Note: the PDK is modified. The flow below ran on IHP SG13G2 with a modified .lib file, in which the cells' delays, pin capacitances and power were randomly rescaled. The results are therefore not those of the original IHP SG13G2. The other PDK files (.lef, .gds, wire RC) are unchanged.

[config.mk]
export PLATFORM = ihp-sg13g2
export DESIGN_NAME = uart_tx_arbiter
export DESIGN_NICKNAME = d
export VERILOG_FILES = /design/src/rtl/uart_tx_arbiter.sv
export SDC_FILE = /design/constraint.sdc
export NUM_CORES = 1
export LEC_CHECK = 0
export ABC_AREA = 1
export BUFFER_PORTS_ARGS = -buffer_cell sg13g2_buf_4
export CAP_MARGIN = 20
export CORE_UTILIZATION = 53
export CTS_CLUSTER_DIAMETER = 40
export DETAILED_ROUTE_END_ITERATION = 16
export LIB_FILES = /design/modified/sg13g2_stdcell_typ_1p20V_25C.lib
export PLACE_DENSITY = 0.82
export REMOVE_ABC_BUFFERS = 1
export SLEW_MARGIN = 40
export SYNTH_ARGS = -nofsm -noshare
export SYNTH_HDL_FRONTEND = slang
export SYNTH_SLANG_ARGS = --single-unit
[constraint.sdc]
create_clock -name clk -period 3.5 [get_ports clk]
set_clock_uncertainty 0.1 [all_clocks]
set_input_delay 0.7 -clock clk [delete_from_list [all_inputs] [get_ports clk]]
set_output_delay 0.7 -clock clk [all_outputs]
set_load 0.005 [all_outputs]
[src/rtl/uart_tx_arbiter.sv]
// Round-robin arbiter that shares one uart_tx between a command FIFO (ch0) and a bulk FIFO (ch1).
// One word per frame: pop, fetch, load, wait for the frame to finish, then hold off for gap_cycles.
module uart_tx_arbiter #(
   parameter int DATA_WIDTH = 16,
   parameter int GAP_WIDTH  = 8
) (
   input  logic                  clk,
   input  logic                  rst,
   input  logic                  en,
   input  logic [GAP_WIDTH-1:0]  gap_cycles,
   input  logic                  ch0_empty,
   input  logic [DATA_WIDTH-1:0] ch0_data,
   output logic                  ch0_rd_en,
   input  logic                  ch1_empty,
   input  logic [DATA_WIDTH-1:0] ch1_data,
   output logic                  ch1_rd_en,
   input  logic                  tx_busy,
   output logic                  tx_wr_en,
   output logic [DATA_WIDTH-1:0] tx_data,
   output logic                  grant,
   output logic                  active,
   output logic [15:0]           frame_count,
   output logic                  tx_error
);

   typedef enum logic [2:0] {IDLE, POP, FETCH, LOAD, WAIT_BUSY, WAIT_DONE, GAP} state_t;

   state_t                state_q, state_d;
   logic                  ch0_rd_en_q, ch0_rd_en_d;
   logic                  ch1_rd_en_q, ch1_rd_en_d;
   logic                  tx_wr_en_q, tx_wr_en_d;
   logic [DATA_WIDTH-1:0] tx_data_q, tx_data_d;
   logic                  grant_q, grant_d;
   logic                  last_q, last_d;
   logic [15:0]           frame_count_q, frame_count_d;
   logic                  tx_error_q, tx_error_d;
   logic [GAP_WIDTH-1:0]  gap_cnt_q, gap_cnt_d;
   logic                  busy_cnt_q, busy_cnt_d;
   logic                  pick;

   // Strobes are computed one state early so they are registered and line up with POP/LOAD.
   always_comb begin
      // NOTE: every signal gets a default before the case, so no path can infer a latch.
      state_d       = state_q;
      ch0_rd_en_d   = 1'b0;
      ch1_rd_en_d   = 1'b0;
      tx_wr_en_d    = 1'b0;
      tx_data_d     = tx_data_q;
      grant_d       = grant_q;
      last_d        = last_q;
      frame_count_d = frame_count_q;
      tx_error_d    = tx_error_q;
      gap_cnt_d     = gap_cnt_q;
      busy_cnt_d    = busy_cnt_q;
      pick          = (!ch0_empty && !ch1_empty) ? ~last_q : ch0_empty;

      case (state_q)
         IDLE: begin
            if (en && (!ch0_empty || !ch1_empty)) begin
               grant_d     = pick;
               last_d      = pick;
               ch0_rd_en_d = ~pick;
               ch1_rd_en_d = pick;
               state_d     = POP;
            end
         end
         POP: state_d = FETCH;
         FETCH: begin
            tx_data_d     = grant_q ? ch1_data : ch0_data;
            tx_wr_en_d    = 1'b1;
            frame_count_d = frame_count_q + 16'd1;
            state_d       = LOAD;
         end
         LOAD: begin
            busy_cnt_d = 1'b0;
            state_d    = WAIT_BUSY;
         end
         WAIT_BUSY: begin
            if (tx_busy) begin
               state_d = WAIT_DONE;
            end else if (busy_cnt_q) begin
               tx_error_d = 1'b1;
               gap_cnt_d  = gap_cycles;
               state_d    = GAP;
            end else begin
               busy_cnt_d = 1'b1;
            end
         end
         WAIT_DONE: begin
            if (!tx_busy) begin
               gap_cnt_d = gap_cycles;
               state_d   = GAP;
            end
         end
         GAP: begin
            // A latched gap of 0 or 1 both leave after a single GAP cycle.
            if (gap_cnt_q == '0 || gap_cnt_q == GAP_WIDTH'(1)) begin
               state_d = IDLE;
            end else begin
               gap_cnt_d = gap_cnt_q - GAP_WIDTH'(1);
            end
         end
         default: state_d = IDLE;
      endcase
   end

   always_ff @(posedge clk) begin
      // NOTE: sequential state uses non-blocking assignments only; reset is synchronous and active-low.
      if (!rst) begin
         state_q       <= IDLE;
         ch0_rd_en_q   <= 1'b0;
         ch1_rd_en_q   <= 1'b0;
         tx_wr_en_q    <= 1'b0;
         tx_data_q     <= '0;
         grant_q       <= 1'b0;
         last_q        <= 1'b1;
         frame_count_q <= '0;
         tx_error_q    <= 1'b0;
         gap_cnt_q     <= '0;
         busy_cnt_q    <= 1'b0;
      end else begin
         state_q       <= state_d;
         ch0_rd_en_q   <= ch0_rd_en_d;
         ch1_rd_en_q   <= ch1_rd_en_d;
         tx_wr_en_q    <= tx_wr_en_d;
         tx_data_q     <= tx_data_d;
         grant_q       <= grant_d;
         last_q        <= last_d;
         frame_count_q <= frame_count_d;
         tx_error_q    <= tx_error_d;
         gap_cnt_q     <= gap_cnt_d;
         busy_cnt_q    <= busy_cnt_d;
      end
   end

   assign ch0_rd_en   = ch0_rd_en_q;
   assign ch1_rd_en   = ch1_rd_en_q;
   assign tx_wr_en    = tx_wr_en_q;
   assign tx_data     = tx_data_q;
   assign grant       = grant_q;
   assign frame_count = frame_count_q;
   assign tx_error    = tx_error_q;
   assign active      = (state_q != IDLE);

endmodule
[ihp-sg13g2_excerpts/config.mk]
# Excerpt of ihp-sg13g2/config.mk
# The design's config.mk overrides what is set with ?=.
export DONT_USE_CELLS += \
sg13g2_lgcp_1 \
sg13g2_sighold \
sg13g2_slgcp_1 \
sg13g2_dfrbp_2
export IO_PLACER_V ?= Metal2
export IO_PLACER_H ?= Metal3
export MIN_ROUTING_LAYER    ?= Metal2
export MAX_ROUTING_LAYER    ?= Metal5
[ihp-sg13g2_excerpts/tech.lef]
# Excerpt of ihp-sg13g2/lef/sg13g2_tech.lef
LAYER Metal2
  TYPE ROUTING ;
  DIRECTION VERTICAL ;
  PITCH 0.48 ;
  WIDTH 0.20 ;
END Metal2
LAYER Metal3
  TYPE ROUTING ;
  DIRECTION HORIZONTAL ;
  PITCH 0.42 ;
  WIDTH 0.20 ;
END Metal3
LAYER Metal4
  TYPE ROUTING ;
  DIRECTION VERTICAL ;
  PITCH 0.48 ;
  WIDTH 0.20 ;
END Metal4
LAYER Metal5
  TYPE ROUTING ;
  DIRECTION HORIZONTAL ;
  PITCH 0.42 ;
  WIDTH 0.20 ;
END Metal5
# Excerpt of ihp-sg13g2/lef/sg13g2_stdcell.lef
SITE CoreSite
  CLASS CORE ;
  SIZE 0.48 BY 3.78 ;
END CoreSite
[ihp-sg13g2_excerpts/setRC.tcl]
# Excerpt of ihp-sg13g2/setRC.tcl
# Resistance in kohm and capacitance in pF, per um of wire. Final timing uses extracted values instead.
set_layer_rc -layer Metal2 -resistance 2.53519E-03 -capacitance 1.69121E-04
set_layer_rc -layer Metal3 -resistance 1.54329E-03 -capacitance 1.82832E-04
set_layer_rc -layer Metal4 -resistance 6.31424E-04 -capacitance 1.66454E-04
set_layer_rc -layer Metal5 -resistance 6.84051E-04 -capacitance 8.57431E-05
set_wire_rc -signal -resistance 2.07259E-03 -capacitance 1.73072E-04
set_wire_rc -clock -resistance 2.48603E-03 -capacitance 1.44812E-04
[ihp-sg13g2_excerpts/modified/cells.lib]
/* Modified .lib (not the original IHP SG13G2 values) */
/* An excerpt, not the whole library; the values are the modified ones that the flow read. Cells:
   for some kinds of gate, the type with the most total area after synthesis of run 1. It also
   covers part of the worst setup path after synthesis of run 1. Delay tables are given for some
   arcs of that path, cut to the rows and columns near its slews and loads. The other tables are
   samples, cut to their first index points. Other cells, attributes and tables are omitted. */
/* /design/modified/sg13g2_stdcell_typ_1p20V_25C.lib (modified) */
library (sg13g2_stdcell_typ_1p20V_25C) {
  delay_model : table_lookup;
  capacitive_load_unit (1,pf);
  leakage_power_unit : "1pW";
  time_unit : "1ns";
  voltage_unit : "1V";
  input_threshold_pct_fall : 50;
  input_threshold_pct_rise : 50;
  nom_voltage : 1.2;
  output_threshold_pct_fall : 50;
  output_threshold_pct_rise : 50;
  slew_lower_threshold_pct_fall : 20;
  slew_lower_threshold_pct_rise : 20;
  slew_upper_threshold_pct_fall : 80;
  slew_upper_threshold_pct_rise : 80;
  power_lut_template (POWER_7x7ds1) {
    variable_1 : input_transition_time;
    variable_2 : total_output_net_capacitance;
  }
  lu_table_template (TIMING_DELAY_7x7ds1) {
    variable_1 : input_net_transition;
    variable_2 : total_output_net_capacitance;
  }
  power_lut_template (passive_POWER_7x1ds1) {
    variable_1 : input_transition_time;
  }
  cell (sg13g2_a21oi_1) {
    area : 9.072;
    cell_leakage_power : 87.0025;
    pin (Y) {
      direction : "output";
      function : "!((A1*A2)+B1)";
      timing () {
        related_pin : "A1";
        timing_sense : negative_unate;
        timing_type : combinational;
        cell_rise (TIMING_DELAY_7x7ds1) {
          index_1 ("0.0186, 0.0966, 0.174");
          index_2 ("0.001, 0.0234, 0.039");
          values ( \
            "0.0637979, 0.243036, 0.365481", \
            "0.098801, 0.28718, 0.410202", \
            "0.117962, 0.324295, 0.448882" \
          );
        }
      }
      internal_power () {
        related_pin : "B1";
        rise_power (POWER_7x7ds1) {
          index_1 ("0.0186, 0.0966, 0.174");
          index_2 ("0.001, 0.0234");
          values ( \
            "0.00163154, 0.00195706", \
            "0.00158829, 0.00177601", \
            "0.00170033, 0.00172032" \
          );
        }
      }
    }
    pin (A1) {
      direction : "input";
      capacitance : 0.00210974;
      rise_capacitance : 0.00209014;
      fall_capacitance : 0.00212934;
    }
    pin (A2) {
      direction : "input";
      capacitance : 0.00213464;
      rise_capacitance : 0.00216707;
      fall_capacitance : 0.00210221;
    }
    pin (B1) {
      direction : "input";
      capacitance : 0.0020148;
      rise_capacitance : 0.00206416;
      fall_capacitance : 0.00196545;
    }
  }
  cell (sg13g2_buf_1) {
    area : 7.2576;
    cell_leakage_power : 115.833;
    pin (X) {
      direction : "output";
      function : "A";
      timing () {
        related_pin : "A";
        timing_sense : positive_unate;
        timing_type : combinational;
        cell_rise (TIMING_DELAY_7x7ds1) {
          index_1 ("0.0186, 0.0966");
          index_2 ("0.001, 0.0234, 0.039");
          values ( \
            "0.0516889, 0.119928, 0.165247", \
            "0.0862933, 0.155197, 0.20059" \
          );
        }
      }
    }
    pin (A) {
      direction : "input";
      capacitance : 0.00158437;
      rise_capacitance : 0.00160491;
      fall_capacitance : 0.00156383;
    }
  }
  cell (sg13g2_dfrbpq_1) {
    area : 48.9888;
    cell_leakage_power : 551.357;
    pin (Q) {
      direction : "output";
      function : "IQ";
      timing () {
        related_pin : "CLK";
        timing_sense : non_unate;
        timing_type : rising_edge;
        cell_rise (TIMING_DELAY_7x7ds1) {
          index_1 ("0.0186, 0.0966, 0.174");
          index_2 ("0.001, 0.0234");
          values ( \
            "0.286051, 0.405447", \
            "0.354806, 0.475255", \
            "0.40178, 0.522008" \
          );
        }
      }
    }
    pin (CLK) {
      direction : "input";
      capacitance : 0.00202187;
      rise_capacitance : 0.00216763;
      fall_capacitance : 0.00185181;
      internal_power () {
        rise_power (passive_POWER_7x1ds1) {
          index_1 ("0.0186, 0.0966, 0.174");
          values ( \
            "0.00784323, 0.00756895, 0.0075877" \
          );
        }
      }
    }
    pin (D) {
      direction : "input";
      capacitance : 0.00103632;
      rise_capacitance : 0.00102896;
      fall_capacitance : 0.0010437;
    }
    pin (RESET_B) {
      direction : "input";
      capacitance : 0.00371326;
      rise_capacitance : 0.00372051;
      fall_capacitance : 0.00370722;
    }
    ff (IQ,IQN) {
      clear : "RESET_B'";
      clocked_on : "CLK";
      next_state : "D";
    }
  }
  cell (sg13g2_inv_1) {
    area : 5.4432;
    cell_leakage_power : 51.6626;
    pin (Y) {
      direction : "output";
      function : "!(A)";
      timing () {
        related_pin : "A";
        timing_sense : negative_unate;
        timing_type : combinational;
        cell_rise (TIMING_DELAY_7x7ds1) {
          index_1 ("0.0186, 0.0966");
          index_2 ("0.001, 0.0234");
          values ( \
            "0.0316696, 0.130741", \
            "0.0613434, 0.196164" \
          );
        }
      }
    }
    pin (A) {
      direction : "input";
      capacitance : 0.00260938;
      rise_capacitance : 0.00265647;
      fall_capacitance : 0.0025623;
    }
  }
  cell (sg13g2_mux2_1) {
    area : 18.144;
    cell_leakage_power : 194.608;
    pin (X) {
      direction : "output";
      function : "(!S*A0)+(S*A1)";
      timing () {
        related_pin : "A0";
        timing_sense : positive_unate;
        timing_type : combinational;
        cell_rise (TIMING_DELAY_7x7ds1) {
          index_1 ("0.0186, 0.0966, 0.174");
          index_2 ("0.001, 0.0234, 0.039");
          values ( \
            "0.0894269, 0.169364, 0.21961", \
            "0.129626, 0.209939, 0.260294", \
            "0.156981, 0.238305, 0.288822" \
          );
        }
      }
    }
    pin (A0) {
      direction : "input";
      capacitance : 0.00264152;
      rise_capacitance : 0.00268186;
      fall_capacitance : 0.00260118;
    }
    pin (A1) {
      direction : "input";
      capacitance : 0.00274038;
      rise_capacitance : 0.00278056;
      fall_capacitance : 0.0027002;
    }
    pin (S) {
      direction : "input";
      capacitance : 0.00479779;
      rise_capacitance : 0.00484176;
      fall_capacitance : 0.00475383;
    }
  }
  cell (sg13g2_nand2_1) {
    area : 7.2576;
    cell_leakage_power : 44.6851;
    pin (Y) {
      direction : "output";
      function : "!(A*B)";
    }
    pin (A) {
      direction : "input";
      capacitance : 0.00202015;
      rise_capacitance : 0.00204935;
      fall_capacitance : 0.00199095;
    }
    pin (B) {
      direction : "input";
      capacitance : 0.00208468;
      rise_capacitance : 0.00216722;
      fall_capacitance : 0.00200214;
    }
  }
  cell (sg13g2_nand4_1) {
    area : 10.8864;
    pin (Y) {
      direction : "output";
      function : "!(A*B*C*D)";
      timing () {
        related_pin : "A";
        timing_sense : negative_unate;
        timing_type : combinational;
        cell_fall (TIMING_DELAY_7x7ds1) {
          index_1 ("0.0186, 0.0966, 0.174, 0.3294");
          index_2 ("0.001, 0.0234, 0.039");
          values ( \
            "0.0942846, 0.389746, 0.59188", \
            "0.137418, 0.444677, 0.647567", \
            "0.16781, 0.499529, 0.703697", \
            "0.211307, 0.59866, 0.812985" \
          );
        }
      }
    }
    pin (A) {
      direction : "input";
      capacitance : 0.00200972;
      rise_capacitance : 0.00203173;
      fall_capacitance : 0.00198771;
    }
    pin (B) {
      direction : "input";
      capacitance : 0.00210724;
      rise_capacitance : 0.00217489;
      fall_capacitance : 0.00203958;
    }
    pin (C) {
      direction : "input";
      capacitance : 0.00212035;
      rise_capacitance : 0.00219689;
      fall_capacitance : 0.0020438;
    }
    pin (D) {
      direction : "input";
      capacitance : 0.00209954;
      rise_capacitance : 0.00218489;
      fall_capacitance : 0.00201419;
    }
  }
  cell (sg13g2_nor2_1) {
    area : 7.2576;
    cell_leakage_power : 86.2404;
    pin (Y) {
      direction : "output";
      function : "!(A+B)";
    }
    pin (A) {
      direction : "input";
      capacitance : 0.00282783;
      rise_capacitance : 0.00280133;
      fall_capacitance : 0.00285434;
    }
    pin (B) {
      direction : "input";
      capacitance : 0.00271473;
      rise_capacitance : 0.00278328;
      fall_capacitance : 0.00264617;
    }
  }
  cell (sg13g2_nor2_2) {
    area : 10.8864;
    pin (Y) {
      direction : "output";
      function : "!(A+B)";
      timing () {
        related_pin : "A";
        timing_sense : negative_unate;
        timing_type : combinational;
        cell_rise (TIMING_DELAY_7x7ds1) {
          index_1 ("0.174, 0.3294");
          index_2 ("0.001, 0.0234");
          values ( \
            "0.140976, 0.30378", \
            "0.167532, 0.375133" \
          );
        }
      }
    }
    pin (A) {
      direction : "input";
      capacitance : 0.00539709;
      rise_capacitance : 0.00535457;
      fall_capacitance : 0.00543961;
    }
    pin (B) {
      direction : "input";
      capacitance : 0.00521202;
      rise_capacitance : 0.00534854;
      fall_capacitance : 0.00507548;
    }
  }
  cell (sg13g2_nor2b_1) {
    area : 9.072;
    pin (Y) {
      direction : "output";
      function : "!(A+!B_N)";
      timing () {
        related_pin : "A";
        timing_sense : negative_unate;
        timing_type : combinational;
        cell_fall (TIMING_DELAY_7x7ds1) {
          index_1 ("0.0186, 0.0966, 0.174, 0.3294");
          index_2 ("0.001, 0.0234, 0.039");
          values ( \
            "0.0413247, 0.139317, 0.204519", \
            "0.0814197, 0.226399, 0.297265", \
            "0.10297, 0.291343, 0.374547", \
            "0.129955, 0.388488, 0.495726" \
          );
        }
      }
    }
    pin (A) {
      direction : "input";
      capacitance : 0.00271884;
      rise_capacitance : 0.00278756;
      fall_capacitance : 0.00265011;
    }
    pin (B_N) {
      direction : "input";
      capacitance : 0.00210731;
      rise_capacitance : 0.0021354;
      fall_capacitance : 0.00207924;
    }
  }
  cell (sg13g2_o21ai_1) {
    area : 9.072;
    cell_leakage_power : 70.9184;
    pin (Y) {
      direction : "output";
      function : "!((A1+A2)*B1)";
      timing () {
        related_pin : "A2";
        timing_sense : negative_unate;
        timing_type : combinational;
        cell_rise (TIMING_DELAY_7x7ds1) {
          index_1 ("0.174, 0.3294");
          index_2 ("0.001, 0.0234");
          values ( \
            "0.118311, 0.312607", \
            "0.150775, 0.383126" \
          );
        }
      }
      internal_power () {
        related_pin : "B1";
        rise_power (POWER_7x7ds1) {
          index_1 ("0.0186, 0.0966");
          index_2 ("0.001, 0.0234");
          values ( \
            "0.00215767, 0.00281199", \
            "0.00196227, 0.00251127" \
          );
        }
      }
    }
    pin (A1) {
      direction : "input";
      capacitance : 0.00300068;
      rise_capacitance : 0.00308312;
      fall_capacitance : 0.00291824;
    }
    pin (A2) {
      direction : "input";
      capacitance : 0.00297313;
      rise_capacitance : 0.00313951;
      fall_capacitance : 0.00280676;
    }
    pin (B1) {
      direction : "input";
      capacitance : 0.00285657;
      rise_capacitance : 0.00293666;
      fall_capacitance : 0.00277648;
    }
  }
  cell (sg13g2_tiehi) {
    area : 7.2576;
    cell_leakage_power : 37.1623;
    pin (L_HI) {
      direction : "output";
      function : "1";
    }
  }
  cell (sg13g2_xnor2_1) {
    area : 14.5152;
    cell_leakage_power : 109.07;
    pin (Y) {
      direction : "output";
      function : "!(A^B)";
      timing () {
        related_pin : "A";
        timing_sense : non_unate;
        timing_type : combinational;
        cell_rise (TIMING_DELAY_7x7ds1) {
          index_1 ("0.0186, 0.0966");
          index_2 ("0.001, 0.0234");
          values ( \
            "0.0609236, 0.208785", \
            "0.0917703, 0.244813" \
          );
        }
      }
    }
    pin (A) {
      direction : "input";
      capacitance : 0.00371038;
      rise_capacitance : 0.00373229;
      fall_capacitance : 0.00368848;
    }
    pin (B) {
      direction : "input";
      capacitance : 0.00335828;
      rise_capacitance : 0.00337234;
      fall_capacitance : 0.00334423;
    }
  }
}
Results with the modified .lib:
Yosys cells after proc, flatten, opt, wreduce, memory -nomap -nowiden:

Index checks and enable logic that the tools add are counted.
W data, S select, Z words.

* add/subtract/negate cells: 2
* eq/ne operators: 14
* mux-type cells: 16
* bitwise gates (word level): 3
* reductions and logical operators: 17

Operator list (count)
* $mux W8: 4
* $pmux W8 S3: 1
* $pmux W3 S7: 1
* $add A16 B1 Y16 const B: 1
* $mux W16: 1
* $mux W3: 5
* $ne A2 B2 Y1 const B: 6
* $eq A3 B3 Y1 const B: 3
* $eq A8 B1 Y1 const B: 1
* $logic_not A8 Y1: 1
* $sub A8 B1 Y8 const B: 1
* $eq A3 B2 Y1 const B: 2
* $reduce_and A3 Y1: 2
* $reduce_bool A3 Y1: 2
* $reduce_and A5 Y1: 1
* $reduce_and A2 Y1: 2
* $reduce_and A4 Y1: 1
* $eq A3 B1 Y1 const B: 1
* $logic_not A3 Y1: 1
* $mux W1: 3
* $ne A3 B3 Y1 const B: 1
* $not A1 Y1: 3
* $logic_and A1 B1 Y1: 2
* $logic_not A1 Y1: 2
* other kinds (3): 4

* bits in registers: 50
* output and inout bits: 38

Logic depth before layout (Yosys ltp):

Gate-level depths: netlist of run 1.

* depth in word-level cells: 5
* gate-level depth with buffers: 14
* gate-level depth less buffers: 12

Worst setup path after synthesis of run 1:

Ideal clock, no wire load.

* path kind: flip-flop to flip-flop
* start: register frame_count_q[0], in the netlist frame_count[0]
* end: register frame_count_q[15], in the netlist frame_count[15]
* setup time: 0.236 ns
* arrival: 2.158 ns
* data required time: 3.164 ns
* setup slack: 1.006 ns
* cell stages (with the launch flop): 10
* buffers on the path: 0
* path through: dfrbpq_1 > nand3_1 > nor2_2 > nand4_1 > nor2b_2 > nand4_1 > nor2b_2 > nand4_1 > o21ai_1 > nor2b_1

* cells in the longest elaborated chain, start to end: 1

RTL lines
* start, declared: RTL line 35 `logic [15:0] frame_count_q, frame_count_d;`
* start signal, assigned: RTL line 129 `frame_count_q <= frame_count_d;`
* $add A16 B1 Y16: RTL line 71 `frame_count_d = frame_count_q + 16'd1;`

No other way between the ends.
A chain may end at the register's enable or synchronous reset.

Worst setup path in the final report of run 1:

* start: register state_q[0]
* end: register frame_count_q[15], in the netlist frame_count[15]

* cells in the longest elaborated chain, start to end: 1

RTL lines
* start, declared: RTL line 28 `state_t state_q, state_d;`
* start signal, assigned: RTL line 122 `state_q <= state_d;`
* $eq A3 B2 Y1: RTL line 57 `case (state_q)`

No other way between the ends.

The excerpt's cells in the synthesized netlist of run 1:

Instances and area
* dfrbpq_1: count 50, area 2449.4 um^2
* a21oi_1: count 45, area 408.2 um^2
* o21ai_1: count 36, area 326.6 um^2
* inv_1: count 54, area 293.9 um^2
* mux2_1: count 16, area 290.3 um^2
* nand2_1: count 27, area 196.0 um^2
* nor2_1: count 18, area 130.6 um^2
* buf_1: count 11, area 79.8 um^2
* nand4_1: count 7, area 76.2 um^2
* xnor2_1: count 2, area 29.0 um^2
* nor2b_1: count 3, area 27.2 um^2
* nor2_2: count 1, area 10.9 um^2
* tiehi: count 1, area 7.3 um^2
* other types (12): count 36, area 382.8 um^2
* all cells: count 307, area 4708.4 um^2

Cell delays on the worst setup path before layout of run 1:

Ideal clock, no wire load.

* path kind: flip-flop to flip-flop
* launch clock arrival: 0.0000 ns

Arcs
* dfrbpq_1: arc CLK->Q, transitions rise->rise, input slew 0.0000 ns, load capacitance 0.0164 pF, cell delay 0.3517 ns, output arrival 0.3517 ns
* nand3_1: arc A->Y, transitions rise->fall, input slew 0.1398 ns, load capacitance 0.0084 pF, cell delay 0.2152 ns, output arrival 0.5670 ns
* nor2_2: arc A->Y, transitions fall->rise, input slew 0.1811 ns, load capacitance 0.0094 pF, cell delay 0.2042 ns, output arrival 0.7712 ns
* nand4_1: arc A->Y, transitions rise->fall, input slew 0.1394 ns, load capacitance 0.0100 pF, cell delay 0.2837 ns, output arrival 1.0549 ns
* nor2b_2: arc A->Y, transitions fall->rise, input slew 0.2615 ns, load capacitance 0.0075 pF, cell delay 0.1852 ns, output arrival 1.2401 ns
* nand4_1: arc A->Y, transitions rise->fall, input slew 0.1610 ns, load capacitance 0.0100 pF, cell delay 0.2949 ns, output arrival 1.5350 ns
* nor2b_2: arc A->Y, transitions fall->rise, input slew 0.2667 ns, load capacitance 0.0075 pF, cell delay 0.1865 ns, output arrival 1.7215 ns
* nand4_1: arc A->Y, transitions rise->fall, input slew 0.1623 ns, load capacitance 0.0048 pF, cell delay 0.2188 ns, output arrival 1.9404 ns
* o21ai_1: arc A2->Y, transitions fall->rise, input slew 0.1831 ns, load capacitance 0.0028 pF, cell delay 0.1359 ns, output arrival 2.0762 ns
* nor2b_1: arc A->Y, transitions rise->fall, input slew 0.0984 ns, load capacitance 0.0010 pF, cell delay 0.0822 ns, output arrival 2.1584 ns

* arrival: 2.1584 ns
* data required time: 3.1642 ns
* setup slack: 1.0057 ns

Results with the modified .lib:
==> flow_summary.html, run 1 <==
<table>
<tr><th>Metric</th><th>Value</th></tr>
<tr><th colspan="2">Synth</th></tr>
<tr><td>Yosys warnings</td><td>1</td></tr>
<tr><td>Post-synthesis sequential element count</td><td>50</td></tr>
<tr><td>Proportion of synthesized chip area in sequential cells</td><td>52.0%</td></tr>
<tr><td>Post-synthesis instance total</td><td>around 300</td></tr>
<tr><td>Average cell area after synthesis</td><td>about 15 um^2</td></tr>
<tr><td>Mapped Area</td><td>around 0.0047 mm^2</td></tr>
<tr><td>Yosys cell types</td><td>25</td></tr>
<tr><th colspan="2">Worst setup path</th></tr>
<tr><td>Data arrival time of the critical path</td><td>2860 ps</td></tr>
<tr><td>Worst setup path category</td><td>reg -&gt; reg</td></tr>
<tr><td>Nature of the critical path endpoint</td><td>register</td></tr>
<tr><td>Worst Setup Start Kind</td><td>register</td></tr>
<tr><td>Worst-path fanout max</td><td>8</td></tr>
<tr><td>Crit path required time</td><td>about 3400 ps</td></tr>
<tr><th colspan="2">Clocking</th></tr>
<tr><td>Number of buffers between clock root and the deepest sink</td><td>2</td></tr>
<tr><td>Post-CTS setup repair buffer count</td><td>0</td></tr>
<tr><td>Clock tree from TritonCTS</td><td>built</td></tr>
<tr><td>Clock latency at the later pin of the worst-skew pair</td><td>220 ps</td></tr>
<tr><td>Clock slew seen by the registers of the worst setup and hold paths</td><td>50 ps</td></tr>
<tr><td>Maximum level of the CTS H-tree</td><td>3</td></tr>
<tr><td>Buffer cell driving the clock tree root</td><td>buf_4</td></tr>
<tr><td>Count of hold buffers inserted by post-cts repair</td><td>0</td></tr>
<tr><td>Number of instances resized during post-cts repair</td><td>0</td></tr>
<tr><td>Num Clock Sinks</td><td>50</td></tr>
<tr><td>Number of buffers inserted during clock tree synthesis</td><td>9</td></tr>
<tr><th colspan="2">Hold path</th></tr>
<tr><td>Worst min path class</td><td>reg -&gt; reg</td></tr>
<tr><th colspan="2">Drt</th></tr>
<tr><td>Metal2 wire length</td><td>between 4000 and 5000 um</td></tr>
<tr><td>Wire length after detailed routing</td><td>9240 um</td></tr>
<tr><td>DR DRC count</td><td>0</td></tr>
<tr><td>DRT iter0 DRCs</td><td>142</td></tr>
<tr><td>Via count</td><td>2385</td></tr>
<tr><td>TritonRoute pass-1 iters</td><td>4</td></tr>
<tr><td>Metal4 Routed Length</td><td>approximately 230 um</td></tr>
<tr><td>Total Metal3 wirelength after detailed routing</td><td>~4200 um</td></tr>
<tr><td>Average detailed-routed wire length per instance</td><td>20.3 um</td></tr>
<tr><td>Via-per-instance ratio</td><td>5.23</td></tr>
<tr><td>Post-route antenna net violation count</td><td>0</td></tr>
<tr><th colspan="2">Layout</th></tr>
<tr><td>FILL cells</td><td>385</td></tr>
<tr><td>Register area</td><td>roughly 0.0024 mm^2</td></tr>
<tr><td>Fraction of final layout cells with drive strength greater than 1</td><td>between 20 and 25%</td></tr>
<tr><td>Antenna diode count</td><td>0</td></tr>
<tr><td>Post-layout net count</td><td>between 400 and 500</td></tr>
<tr><td>Area taken by multi-input logic gates</td><td>approximately 0.0018 mm^2</td></tr>
<tr><td>Area growth from synthesis to layout</td><td>36.9%</td></tr>
<tr><th colspan="2">Die</th></tr>
<tr><td>Starting Density</td><td>55.4%</td></tr>
<tr><td>Area of the die</td><td>between 0.015 and 0.02 mm^2</td></tr>
<tr><td>Die extent in x</td><td>129 um</td></tr>
<tr><td>Number of tap cells added at floorplan</td><td>0</td></tr>
<tr><td>Std cell rows</td><td>24</td></tr>
<tr><td>Io pins</td><td>between 80 and 90</td></tr>
<tr><td>Die Y</td><td>129 um</td></tr>
<tr><td>Core Footprint</td><td>about 0.0085 mm^2</td></tr>
<tr><th colspan="2">Run</th></tr>
<tr><td>Max-cap violations</td><td>0</td></tr>
<tr><th colspan="2">GRT</th></tr>
<tr><td>Global-route total usage across every layer</td><td>under 10%</td></tr>
<tr><td>Sum of overflow across all layers after global routing</td><td>0</td></tr>
<tr><td>Vias in the first global route</td><td>2446</td></tr>
<tr><td>Maximum number of pins on one net before global-route repair</td><td>9</td></tr>
<tr><td>Antenna violations before repair</td><td>0</td></tr>
<tr><td>Wire length of the first global-routing pass</td><td>approximately 15000 um</td></tr>
<tr><th colspan="2">STA</th></tr>
<tr><td>Fmax</td><td>0.336 GHz</td></tr>
<tr><td>Setup-violating endpoint count in the final report</td><td>0</td></tr>
<tr><td>Fin worst setup slack</td><td>528 ps</td></tr>
<tr><td>Total count of max-transition violations in the final report</td><td>0</td></tr>
<tr><td>Post-route setup TNS</td><td>0 ps</td></tr>
<tr><td>Tmin final</td><td>between 2000 and 3000 ps</td></tr>
<tr><td>Max-fanout violation count</td><td>0</td></tr>
<tr><td>Worst slew pin tran</td><td>417 ps</td></tr>
<tr><td>RSZ-0062 raised after global routing</td><td>false</td></tr>
<tr><td>Max-slew headroom</td><td>83.4%</td></tr>
<tr><td>Final Hold Viols</td><td>0</td></tr>
<tr><td>Fraction of the cycle the final worst path needs</td><td>84.9%</td></tr>
<tr><th colspan="2">Outcome</th></tr>
<tr><td>Result of the run</td><td>complete, no violations</td></tr>
<tr><th colspan="2">Power</th></tr>
<tr><td>VDD IR max</td><td>approximately 2.5 mV</td></tr>
<tr><td>Total leakage power</td><td>~140 nW</td></tr>
<tr><td>PwrDens</td><td>176 mW/mm^2</td></tr>
<tr><th colspan="2">Placed design</th></tr>
<tr><td>Port Buffer Count</td><td>83</td></tr>
<tr><td>Worst slack, placed</td><td>~570 ps</td></tr>
<tr><td>Post-detail-place hpwl</td><td>roughly 7700 um</td></tr>
<tr><td>Final weighted congestion in routability-driven placement</td><td>0.572</td></tr>
</table>
[Yosys cell counts (all sizes together)]
cell,instances,area share [%]
a221oi,2,0.62
inv,57,7.0
nand2,27,4.2
a21o,2,0.54
nor2,19,3.0
nor4,1,0.23
nand4,7,1.6
tiehi,1,0.15
mux2,16,6.2
buf,13,2.5
nor3,10,1.9
dfrbpq,50,52
nand2b,7,1.3
o21ai,36,6.9
xnor2,2,0.62
a21oi,45,8.7
nor2b,5,1.1
nand3,7,1.3
[worst max-delay path: stages, from the launching register on]
cell and delay [ps]:
dfrbpq_1 500, inv_8 80, nand3_1 110, buf_1 150
nor2_2 180, nand4_1 320, nor2b_2 210, nand4_1 360
nor2b_2 230, nand4_1 250, o21ai_1 150, nor2b_1 100
[registers in the layout, summed over array words and instances (netlist names)]
| register | cells |
|---|---|
| busy_cnt_q | 1 |
| ch0_rd_en | 1 |
| ch1_rd_en | 1 |
| frame_count | 16 |
| gap_cnt_q | 8 |
| grant | 1 |
| last_q | 1 |
| state_q | 3 |
| tx_data | 16 |
| tx_error | 1 |
| tx_wr_en | 1 |
[metrics by stage]
step,cell area [um^2],hold slack [ps],instances,util [%],power [mW]
after floorplan,4950,393,343,-,0.752
after global placement,6260,404,441,73.7,0.873
after detailed placement,6260,410,441,73.7,0.884
after CTS,6440,438,456,75.9,1.14
after global routing,6440,462,456,75.9,1.20
final,6440,426,456,75.9,1.13
[cell usage in the layout (no fill, tap or decap), types with 7 or more instances in the layout]
cell,instances
inv_1,54
a21oi_1,45
buf_4,92
tiehi,50
buf_1,15
dfrbpq_1,50
nand4_1,7
nand3_1,7
nand2b_1,7
o21ai_1,36
nand2_1,27
nor2_1,18
mux2_1,16
nor3_1,10
[layer usage]
layer | global-route usage [%] | up-vias | part of all wire, %
Metal4 | 0.0286 | 0 | 2.4
Metal5 | 0 | - | 0
Metal1 | - | 1291 | -
Metal2 | 20.4 | 1038 | 52
Metal3 | 12.8 | 56 | 45
[where the power goes]
group	internal (mW)	switching, mW
clock	0.155	0.101
sequential	0.604	0.0277
combinational	0.135	0.111
[final timing paths]
check	startpoint	to	slack [ps]	depth (start not counted)
worst max register to register	state_q[0]	frame_count[15]	530	11
worst min register to register	tx_error	tx_error	430	2
worst max-delay path	state_q[0]	frame_count[15]	530	11
worst min-delay path	tx_error	tx_error	430	2
[final cells by class]
class                      instances  share of cell area (%)
timing repair buffer              98                    20.4
multi-input combinational        186                    28.0
sequential                        50                    38.0
clock buffer                      15                    2.87
tie                               50                    5.63
inverter                          57                    5.12
[kinds of logic after synthesis]
logic type | Yosys count | synth area share (%)
xor+xnor | 2 | 0.617
compound gates | 85 | 16.8
simple gates | 83 | 14.8
buf+inv | 70 | 9.52
other cells | 1 | 0.154
mux | 16 | 6.17
flops | 50 | 52.0
(Power assumes the default switching activity.)
==> run 2, diff against run 1 <==
Settings changed: ABC_AREA 1 to 0, CORE_UTILIZATION 53 to 48, PLACE_DENSITY 0.82 to 0.77.
Clock period 3.5 ns to 2.44 ns, I/O delays scaled along.
Results with the modified .lib:
==> flow_summary.html, run 2 <==
<table>
<tr><th>Metric</th><th>Value</th></tr>
<tr><th colspan="2">Worst setup path</th></tr>
<tr><td>Crit path required time</td><td>2350 ps (was 3390 ps)</td></tr>
<tr><td>Worst setup path category</td><td>reg -&gt; reg (unchanged)</td></tr>
<tr><td>Worst Setup Start Kind</td><td>register (unchanged)</td></tr>
<tr><td>Critical Path, Cell by Cell</td><td>nor4_2, nand4_1, a221oi_1, a21o_1 (was inv_8, nand3_1, buf_1, nor2_2, nand4_1, nor2b_2, nand4_1, nor2b_2, nand4_1, o21ai_1, nor2b_1)</td></tr>
<tr><td>Data arrival time of the critical path</td><td>1960 ps (was 2860 ps)</td></tr>
<tr><td>Nature of the critical path endpoint</td><td>register (unchanged)</td></tr>
<tr><td>Slowest library cell on the worst path</td><td>nor4_2 (was dfrbpq_1)</td></tr>
<tr><td>Worst-path fanout max</td><td>6 (was 8)</td></tr>
<tr><td>Critical path's largest stage delay</td><td>520 ps (was 500 ps)</td></tr>
<tr><th colspan="2">STA</th></tr>
<tr><td>Max-slew headroom</td><td>80.9% (was 83.4%)</td></tr>
<tr><td>Worst slew pin tran</td><td>478 ps (was 417 ps)</td></tr>
<tr><td>RSZ-0062 raised after global routing</td><td>false (unchanged)</td></tr>
<tr><td>Final Hold Viols</td><td>0 (unchanged)</td></tr>
<tr><td>Setup-violating endpoint count in the final report</td><td>0 (unchanged)</td></tr>
<tr><td>Fmax</td><td>0.488 GHz (was 0.336 GHz)</td></tr>
<tr><td>Tmin final</td><td>2050 ps (was 2970 ps)</td></tr>
<tr><td>Fin worst setup slack</td><td>391 ps (was 528 ps)</td></tr>
<tr><td>Final Hold Slack</td><td>391 ps (was 426 ps)</td></tr>
<tr><td>Total count of max-transition violations in the final report</td><td>0 (unchanged)</td></tr>
<tr><td>Post-route setup TNS</td><td>0 ps (unchanged)</td></tr>
<tr><td>Fraction of the cycle the final worst path needs</td><td>84.0% (was 84.9%)</td></tr>
<tr><td>Max-fanout violation count</td><td>0 (unchanged)</td></tr>
<tr><th colspan="2">Drt</th></tr>
<tr><td>Post-route antenna net violation count</td><td>0 (unchanged)</td></tr>
<tr><td>TritonRoute pass-1 iters</td><td>4 (unchanged)</td></tr>
<tr><td>Via count</td><td>2511 (was 2385)</td></tr>
<tr><td>DR top layer</td><td>Metal4 (unchanged)</td></tr>
<tr><td>DRT iter0 DRCs</td><td>214 (was 142)</td></tr>
<tr><td>Metal4 Routed Length</td><td>333 um (was 226 um)</td></tr>
<tr><td>Average detailed-routed wire length per instance</td><td>23.0 um (was 20.3 um)</td></tr>
<tr><td>Wire length after detailed routing</td><td>10600 um (was 9240 um)</td></tr>
<tr><td>DR DRC count</td><td>0 (unchanged)</td></tr>
<tr><td>Metal2 wire length</td><td>6190 um (was 4830 um)</td></tr>
<tr><td>Total Metal3 wirelength after detailed routing</td><td>4130 um (was 4180 um)</td></tr>
<tr><td>Via-per-instance ratio</td><td>5.42 (was 5.23)</td></tr>
<tr><th colspan="2">Synth</th></tr>
<tr><td>Yosys warnings</td><td>1 (unchanged)</td></tr>
<tr><td>Yosys cell types</td><td>32 (was 25)</td></tr>
<tr><td>Post-synthesis cell type with the largest combined area</td><td>dfrbpq_1 (unchanged)</td></tr>
<tr><td>Proportion of synthesized chip area in sequential cells</td><td>47.9% (was 52.0%)</td></tr>
<tr><td>Most common cell in the netlist</td><td>dfrbpq_1 (was inv_1)</td></tr>
<tr><td>Mapped Area</td><td>0.00511 mm^2 (was 0.00471 mm^2)</td></tr>
<tr><td>Commonest cells in the netlist</td><td>dfrbpq_1 (50), nor3_1 (39), nor2_1 (36) (was inv_1 (54), dfrbpq_1 (50), a21oi_1 (45))</td></tr>
<tr><td>Yosys top cell area share</td><td>47.9% (was 52.0%)</td></tr>
<tr><td>Average cell area after synthesis</td><td>16.4 um^2 (was 15.3 um^2)</td></tr>
<tr><td>Primary FF master, synth</td><td>dfrbpq_1 (unchanged)</td></tr>
<tr><td>Post-synthesis instance total</td><td>312 (was 307)</td></tr>
<tr><td>Post-synthesis sequential element count</td><td>50 (unchanged)</td></tr>
<tr><td>Leading cell types by total area after synthesis</td><td>dfrbpq_1 (48%), mux2_1 (7.1%), nor3_1 (6.9%) (was dfrbpq_1 (52%), a21oi_1 (8.7%), o21ai_1 (6.9%))</td></tr>
<tr><th colspan="2">Die</th></tr>
<tr><td>Area of the die</td><td>0.0191 mm^2 (was 0.0167 mm^2)</td></tr>
<tr><td>Die Y</td><td>138 um (was 129 um)</td></tr>
<tr><td>Core Footprint</td><td>0.0101 mm^2 (was 0.00849 mm^2)</td></tr>
<tr><td>Number of tap cells added at floorplan</td><td>0 (unchanged)</td></tr>
<tr><td>Starting Density</td><td>50.7% (was 55.4%)</td></tr>
<tr><td>Io pins</td><td>84 (unchanged)</td></tr>
<tr><td>Std cell rows</td><td>26 (was 24)</td></tr>
<tr><td>Die extent in x</td><td>138 um (was 129 um)</td></tr>
<tr><th colspan="2">Hold path</th></tr>
<tr><td>Worst min path class</td><td>in -&gt; reg (was reg -&gt; reg)</td></tr>
<tr><th colspan="2">GRT</th></tr>
<tr><td>Vias in the first global route</td><td>2624 (was 2446)</td></tr>
<tr><td>Sum of overflow across all layers after global routing</td><td>0 (unchanged)</td></tr>
<tr><td>Wire length of the first global-routing pass</td><td>16700 um (was 15100 um)</td></tr>
<tr><td>Global-route total usage across every layer</td><td>7.84% (was 8.08%)</td></tr>
<tr><td>Maximum number of pins on one net before global-route repair</td><td>9 (unchanged)</td></tr>
<tr><td>Antenna violations before repair</td><td>0 (unchanged)</td></tr>
<tr><th colspan="2">Power</th></tr>
<tr><td>Total leakage power</td><td>182 nW (was 137 nW)</td></tr>
<tr><td>Relative contribution of sequential cells to total power</td><td>58.6% (was 55.8%)</td></tr>
<tr><td>Internal power</td><td>1.17 mW (was 0.894 mW)</td></tr>
<tr><td>Sw Ratio</td><td>18.0% (was 21.1%)</td></tr>
<tr><td>PwrDens</td><td>209 mW/mm^2 (was 176 mW/mm^2)</td></tr>
<tr><td>VDD IR max</td><td>3.53 mV (was 2.55 mV)</td></tr>
<tr><td>Switch Pwr</td><td>0.257 mW (was 0.240 mW)</td></tr>
<tr><td>Gate power share</td><td>15.2% (was 21.7%)</td></tr>
<tr><td>Share of total power in the clock network</td><td>26.2% (was 22.6%)</td></tr>
<tr><th colspan="2">Run</th></tr>
<tr><td>Max-cap violations</td><td>0 (unchanged)</td></tr>
<tr><th colspan="2">Placed design</th></tr>
<tr><td>Post-detail-place hpwl</td><td>8590 um (was 7730 um)</td></tr>
<tr><td>Final weighted congestion in routability-driven placement</td><td>0.483 (was 0.572)</td></tr>
<tr><td>Worst slack, placed</td><td>427 ps (was 568 ps)</td></tr>
<tr><td>Port Buffer Count</td><td>83 (unchanged)</td></tr>
<tr><td>DP Area</td><td>0.00665 mm^2 (was 0.00626 mm^2)</td></tr>
<tr><th colspan="2">Layout</th></tr>
<tr><td>Antenna diode count</td><td>0 (unchanged)</td></tr>
<tr><td>Register area</td><td>0.00245 mm^2 (unchanged)</td></tr>
<tr><td>FILL cells</td><td>535 (was 385)</td></tr>
<tr><td>Commonest cells after routing, fill and taps aside</td><td>buf_4 (92), dfrbpq_1 (50), tiehi (50) (was buf_4 (92), inv_1 (54), dfrbpq_1 (50), tiehi (50), a21oi_1 (45))</td></tr>
<tr><td>Area growth from synthesis to layout</td><td>33.6% (was 36.9%)</td></tr>
<tr><td>Area of all placed cells without fillers</td><td>0.00683 mm^2 (was 0.00644 mm^2)</td></tr>
<tr><td>Fraction of final layout cells with drive strength greater than 1</td><td>22.5% (was 22.8%)</td></tr>
<tr><td>Area taken by multi-input logic gates</td><td>0.00238 mm^2 (was 0.00180 mm^2)</td></tr>
<tr><td>Post-layout net count</td><td>505 (was 498)</td></tr>
<tr><td>Most frequent standard cell in the layout excluding fill and tap cells</td><td>buf_4 (unchanged)</td></tr>
<tr><td>Final core utilization</td><td>67.7% (was 75.9%)</td></tr>
<tr><th colspan="2">Clocking</th></tr>
<tr><td>Clock latency at the later pin of the worst-skew pair</td><td>230 ps (was 220 ps)</td></tr>
<tr><td>Number of buffers inserted during clock tree synthesis</td><td>9 (unchanged)</td></tr>
<tr><td>Number of instances resized during post-cts repair</td><td>0 (unchanged)</td></tr>
<tr><td>Buffer cell driving the clock tree root</td><td>buf_4 (unchanged)</td></tr>
<tr><td>Num Clock Sinks</td><td>50 (unchanged)</td></tr>
<tr><td>Clock tree from TritonCTS</td><td>built (unchanged)</td></tr>
<tr><td>Clock slew seen by the registers of the worst setup and hold paths</td><td>50 ps (about the same)</td></tr>
<tr><td>Post-CTS setup repair buffer count</td><td>0 (unchanged)</td></tr>
<tr><td>Number of buffers between clock root and the deepest sink</td><td>2 (unchanged)</td></tr>
<tr><td>Maximum level of the CTS H-tree</td><td>3 (unchanged)</td></tr>
<tr><td>Count of hold buffers inserted by post-cts repair</td><td>0 (unchanged)</td></tr>
<tr><th colspan="2">Outcome</th></tr>
<tr><td>Result of the run</td><td>complete, no violations (unchanged)</td></tr>
</table>
-- run 2: changes by cell type after synthesis, moves of 5 or more --
| cell | change |
|---|---|
| a21o_1 | +9 |
| a21oi_1 | -33 |
| or2_1 | +9 |
| buf_1 | +5 |
| inv_1 | -44 |
| a221oi_1 | +5 |
| and2_1 | +12 |
| o21ai_1 | -19 |
| nand2_1 | -15 |
| nor3_1 | +29 |
| nor2_1 | +18 |
-- run 2: final timing paths --
kind | from | end | slack, ps | cells after the start
worst max-delay path | gap_cnt_q[1] | gap_cnt_q[5] | 390 | 4
worst min-delay path | gap_cycles[7] | gap_cnt_q[7] | 390 | 3
worst max register to register | gap_cnt_q[1] | gap_cnt_q[5] | 390 | 4
worst min register to register | frame_count[15] | frame_count[15] | 440 | 2
-- run 2: power by group through the flow --
| stage | clock network [mW] | registers [mW] | logic, mW |
|---|---|---|---|
| 2_1_floorplan | 0 | 0.847 | 0.0810 |
| 3_3_place_gp | 0 | 0.844 | 0.212 |
| 3_5_place_dp | 0 | 0.846 | 0.216 |
| 4_1_cts | 0.385 | 0.835 | 0.217 |
| 5_1_grt | 0.420 | 0.838 | 0.239 |
| 6_report | 0.374 | 0.835 | 0.217 |
-- run 2: logic make-up after synthesis --
family,count (synthesis),share of synthesized area [%]
AOI/OAI and AO/OA,50,10.6
xor gates and xnor gates,8,2.27
buffers and inverters,32,5.39
DFF,50,47.9
muxes,20,7.09
other,1,0.142
and+or+nand+nor,151,26.6
-- run 2: worst max-delay path: cells and delay by family (launching register included) --
family	cells	cell delay, ps
compound gates	2	390
flops	1	420
simple gates	2	920
-- run 2: layout make-up --
class                   instances  area share, %
clock buffers                  15           2.71
repair buffers                109           20.5
inverters                      10          0.797
multi-input cells             229           34.9
tie cells                      50           5.31
flip-flops and latches         50           35.9
-- run 2: through the flow --
stage / total power, mW / instances
2_1_floorplan: 0.928 / 339
3_3_place_gp: 1.06 / 448
3_5_place_dp: 1.06 / 448
4_1_cts: 1.44 / 463
5_1_grt: 1.50 / 463
6_report: 1.43 / 463
-- run 2: metal layers --
layer / global-route usage (%) / vias up
Metal5: 0 / -
Metal1: - / 1375
Metal3: 10.7 / 41
Metal4: 0.365 / 0
Metal2: 21.8 / 1095
==> run 3, diff against run 2 <==
Clock period 2.44 ns to 1.7 ns, I/O delays scaled along.
Results with the modified .lib:
==> flow_summary.html, run 3 (synthesis results as in run 2) <==
<table>
<tr><th>Metric</th><th>Value</th></tr>
<tr><th colspan="2">Worst setup path</th></tr>
<tr><td>Slowest library cell on the worst path</td><td>dfrbpq_2 (was nor4_2)</td></tr>
<tr><td>Worst setup path category</td><td>reg -&gt; reg (unchanged)</td></tr>
<tr><td>Crit path required time</td><td>1530 ps (was 2350 ps)</td></tr>
<tr><td>R2R Setup Slk</td><td>-80 ps (was 390 ps)</td></tr>
<tr><td>Register-to-Register Path Depth</td><td>8 (was 4)</td></tr>
<tr><td>Critical path's largest stage delay</td><td>360 ps (was 520 ps)</td></tr>
<tr><td>Capture point of the worst reg-to-reg path</td><td>tx_data[8] (was gap_cnt_q[5])</td></tr>
<tr><td>Endpoint of the worst setup timing path</td><td>tx_data[8] (was gap_cnt_q[5])</td></tr>
<tr><td>Critical path's most frequent cell</td><td>buf_1</td></tr>
<tr><td>Worst Setup Start Kind</td><td>register (unchanged)</td></tr>
<tr><td>Data arrival time of the critical path</td><td>1610 ps (was 1960 ps)</td></tr>
<tr><td>Critical Path Start</td><td>state_q[0] (was gap_cnt_q[1])</td></tr>
<tr><td>Nature of the critical path endpoint</td><td>register (unchanged)</td></tr>
<tr><td>Start of the worst register-to-register path</td><td>state_q[0] (was gap_cnt_q[1])</td></tr>
<tr><td>Critical Path, Cell by Cell</td><td>buf_1, or2_1, buf_1, nor2_2, buf_2, buf_4, nor2_1, nor3_1 (was nor4_2, nand4_1, a221oi_1, a21o_1)</td></tr>
<tr><td>Worst-path fanout max</td><td>7 (was 6)</td></tr>
<tr><th colspan="2">Clocking</th></tr>
<tr><td>Number of buffers inserted during clock tree synthesis</td><td>9 (unchanged)</td></tr>
<tr><td>Count of hold buffers inserted by post-cts repair</td><td>0 (unchanged)</td></tr>
<tr><td>Num Clock Sinks</td><td>50 (unchanged)</td></tr>
<tr><td>Maximum level of the CTS H-tree</td><td>3 (unchanged)</td></tr>
<tr><td>Clock tree from TritonCTS</td><td>built (unchanged)</td></tr>
<tr><td>Clock slew seen by the registers of the worst setup and hold paths</td><td>50 ps (about the same)</td></tr>
<tr><td>Clock latency at the later pin of the worst-skew pair</td><td>230 ps (about the same)</td></tr>
<tr><td>Number of buffers between clock root and the deepest sink</td><td>2 (unchanged)</td></tr>
<tr><td>Buffer cell driving the clock tree root</td><td>buf_4 (unchanged)</td></tr>
<tr><th colspan="2">Die</th></tr>
<tr><td>Number of tap cells added at floorplan</td><td>0 (unchanged)</td></tr>
<tr><td>Io pins</td><td>84 (unchanged)</td></tr>
<tr><td>Std cell rows</td><td>26 (unchanged)</td></tr>
<tr><td>Starting Density</td><td>50.7% (unchanged)</td></tr>
<tr><td>Die Y</td><td>138 um (unchanged)</td></tr>
<tr><td>Die extent in x</td><td>138 um (unchanged)</td></tr>
<tr><td>Core Footprint</td><td>0.0101 mm^2 (unchanged)</td></tr>
<tr><td>Area of the die</td><td>0.0191 mm^2 (unchanged)</td></tr>
<tr><th colspan="2">Run</th></tr>
<tr><td>Max-cap violations</td><td>0 (unchanged)</td></tr>
<tr><th colspan="2">Power</th></tr>
<tr><td>PnR Total Power</td><td>2.12 mW (was 1.43 mW)</td></tr>
<tr><td>VDD IR max</td><td>4.12 mV (was 3.53 mV)</td></tr>
<tr><td>Total leakage power</td><td>164 nW (was 182 nW)</td></tr>
<tr><td>PwrDens</td><td>276 mW/mm^2 (was 209 mW/mm^2)</td></tr>
<tr><th colspan="2">Layout</th></tr>
<tr><td>Most frequent standard cell in the layout excluding fill and tap cells</td><td>buf_4 (unchanged)</td></tr>
<tr><td>Final std cells w/o fill</td><td>538 (was 463)</td></tr>
<tr><td>Area growth from synthesis to layout</td><td>50.3% (was 33.6%)</td></tr>
<tr><td>Post-layout net count</td><td>580 (was 505)</td></tr>
<tr><td>Antenna diode count</td><td>0 (unchanged)</td></tr>
<tr><td>FILL cells</td><td>471 (was 535)</td></tr>
<tr><td>Area taken by multi-input logic gates</td><td>0.00257 mm^2 (was 0.00238 mm^2)</td></tr>
<tr><td>Fraction of final layout cells with drive strength greater than 1</td><td>30.9% (was 22.5%)</td></tr>
<tr><td>Register area</td><td>0.00246 mm^2 (was 0.00245 mm^2)</td></tr>
<tr><td>Commonest cells after routing, fill and taps aside</td><td>buf_4 (95), buf_1 (72), tiehi (50) (was buf_4 (92), dfrbpq_1 (50), tiehi (50))</td></tr>
<tr><th colspan="2">Drt</th></tr>
<tr><td>Average detailed-routed wire length per instance</td><td>22.8 um (was 23.0 um)</td></tr>
<tr><td>Post-route antenna net violation count</td><td>0 (unchanged)</td></tr>
<tr><td>Via count</td><td>2925 (was 2511)</td></tr>
<tr><td>Metal2 wire length</td><td>7010 um (was 6190 um)</td></tr>
<tr><td>Metal4 Routed Length</td><td>572 um (was 333 um)</td></tr>
<tr><td>Via-per-instance ratio</td><td>5.44 (was 5.42)</td></tr>
<tr><td>TritonRoute pass-1 iters</td><td>4 (unchanged)</td></tr>
<tr><td>DR DRC count</td><td>0 (unchanged)</td></tr>
<tr><td>DR top layer</td><td>Metal4 (unchanged)</td></tr>
<tr><td>DRT iter0 DRCs</td><td>200 (was 214)</td></tr>
<tr><td>Total Metal3 wirelength after detailed routing</td><td>4660 um (was 4130 um)</td></tr>
<tr><td>Wire length after detailed routing</td><td>12200 um (was 10600 um)</td></tr>
<tr><th colspan="2">GRT</th></tr>
<tr><td>Global-route total usage across every layer</td><td>8.40% (was 7.84%)</td></tr>
<tr><td>Wire length of the first global-routing pass</td><td>18300 um (was 16700 um)</td></tr>
<tr><td>Sum of overflow across all layers after global routing</td><td>0 (unchanged)</td></tr>
<tr><td>Vias in the first global route</td><td>2925 (was 2624)</td></tr>
<tr><td>Maximum number of pins on one net before global-route repair</td><td>9 (unchanged)</td></tr>
<tr><td>Antenna violations before repair</td><td>0 (unchanged)</td></tr>
<tr><th colspan="2">STA</th></tr>
<tr><td>Fin worst setup slack</td><td>-79.3 ps (was 391 ps)</td></tr>
<tr><td>Tmin final</td><td>1780 ps (was 2050 ps)</td></tr>
<tr><td>Fraction of the cycle the final worst path needs</td><td>105% (was 84.0%)</td></tr>
<tr><td>Max-fanout violation count</td><td>0 (unchanged)</td></tr>
<tr><td>Total count of max-transition violations in the final report</td><td>0 (unchanged)</td></tr>
<tr><td>RSZ-0062 raised after global routing</td><td>true (was false)</td></tr>
<tr><td>Final Hold Slack</td><td>244 ps (was 391 ps)</td></tr>
<tr><td>Fmax</td><td>0.562 GHz (was 0.488 GHz)</td></tr>
<tr><td>Setup-violating endpoint count in the final report</td><td>11 (was 0)</td></tr>
<tr><td>Max-slew headroom</td><td>89.0% (was 80.9%)</td></tr>
<tr><td>Worst slew pin tran</td><td>275 ps (was 478 ps)</td></tr>
<tr><td>Final Hold Viols</td><td>0 (unchanged)</td></tr>
<tr><th colspan="2">Outcome</th></tr>
<tr><td>Failing checks</td><td>negative setup slack</td></tr>
<tr><td>Result of the run</td><td>finished, violations left (was complete, no violations)</td></tr>
<tr><th colspan="2">Placed design</th></tr>
<tr><td>Final weighted congestion in routability-driven placement</td><td>0.482 (was 0.483)</td></tr>
<tr><td>Worst slack, placed</td><td>-104 ps (was 427 ps)</td></tr>
<tr><td>Number of cells after detailed placement</td><td>501 (was 448)</td></tr>
<tr><td>Post-detail-place hpwl</td><td>9350 um (was 8590 um)</td></tr>
<tr><td>Port Buffer Count</td><td>83 (unchanged)</td></tr>
<tr><th colspan="2">Hold path</th></tr>
<tr><td>Hold wc startpoint</td><td>gap_cycles[7] (unchanged)</td></tr>
<tr><td>Worst min path class</td><td>in -&gt; reg (unchanged)</td></tr>
</table>
-- run 3: cell types whose count changed in the layout (fill, tap and decap cells not counted), moves of 18 or more --
cell,before,now
nor3_2,0,18
buf_1,24,72
nor3_1,39,21
buf_2,8,29
-- run 3: metal layers --
metal	global-route usage, %	up-vias
Metal5	0	-
Metal4	0.170	0
Metal3	11.9	79
Metal2	23.0	1318
Metal1	-	1528
-- run 3: worst min path at each step --
stage	end	slack, ps	cells after the start
2_1_floorplan	last_q	340	1
3_3_place_gp	gap_cnt_q[7]	410	2
3_5_place_dp	gap_cnt_q[7]	410	2
4_1_cts	gap_cnt_q[7]	230	3
5_1_grt	gap_cnt_q[7]	210	3
6_report	gap_cnt_q[7]	240	3
-- run 3: through the flow --
stage | util, % | setup TNS (ps) | instance area (um^2)
floorplan | - | -16690 | 5250
global placement | 69.8 | -178 | 7040
detailed placement | 69.8 | -841 | 7040
CTS | 72.6 | -43.7 | 7330
global route | 76.1 | -2670 | 7690
finish | 76.1 | -459 | 7690
-- run 3: area by class of cell --
type	instances	area share (%)
inverter	10	0.708
timing repair buffer	184	26.7
multi-input combinational	229	33.5
sequential	50	32.0
tie	50	4.72
clock buffer	15	2.41
-- run 3: critical path: cells and delay by family, from the launching register on --
family | cells | cell delay (ps)
flops | 1 | 360
buf+inv | 4 | 410
simple gates | 4 | 620
-- run 3: power breakdown --
part | total, mW | internal [mW] | switching (mW)
Sequential | 1.19 | 1.18 | 0.0188
Combinational | 0.388 | 0.226 | 0.162
Clock | 0.541 | 0.319 | 0.222
-- run 3: timing repair --
action | in CTS | in global routing
gates resized for setup | 16 | 45
pin swaps | 8 | 35
setup buffers | 5 | 20
endpoints found under the setup margin | 32 | 41
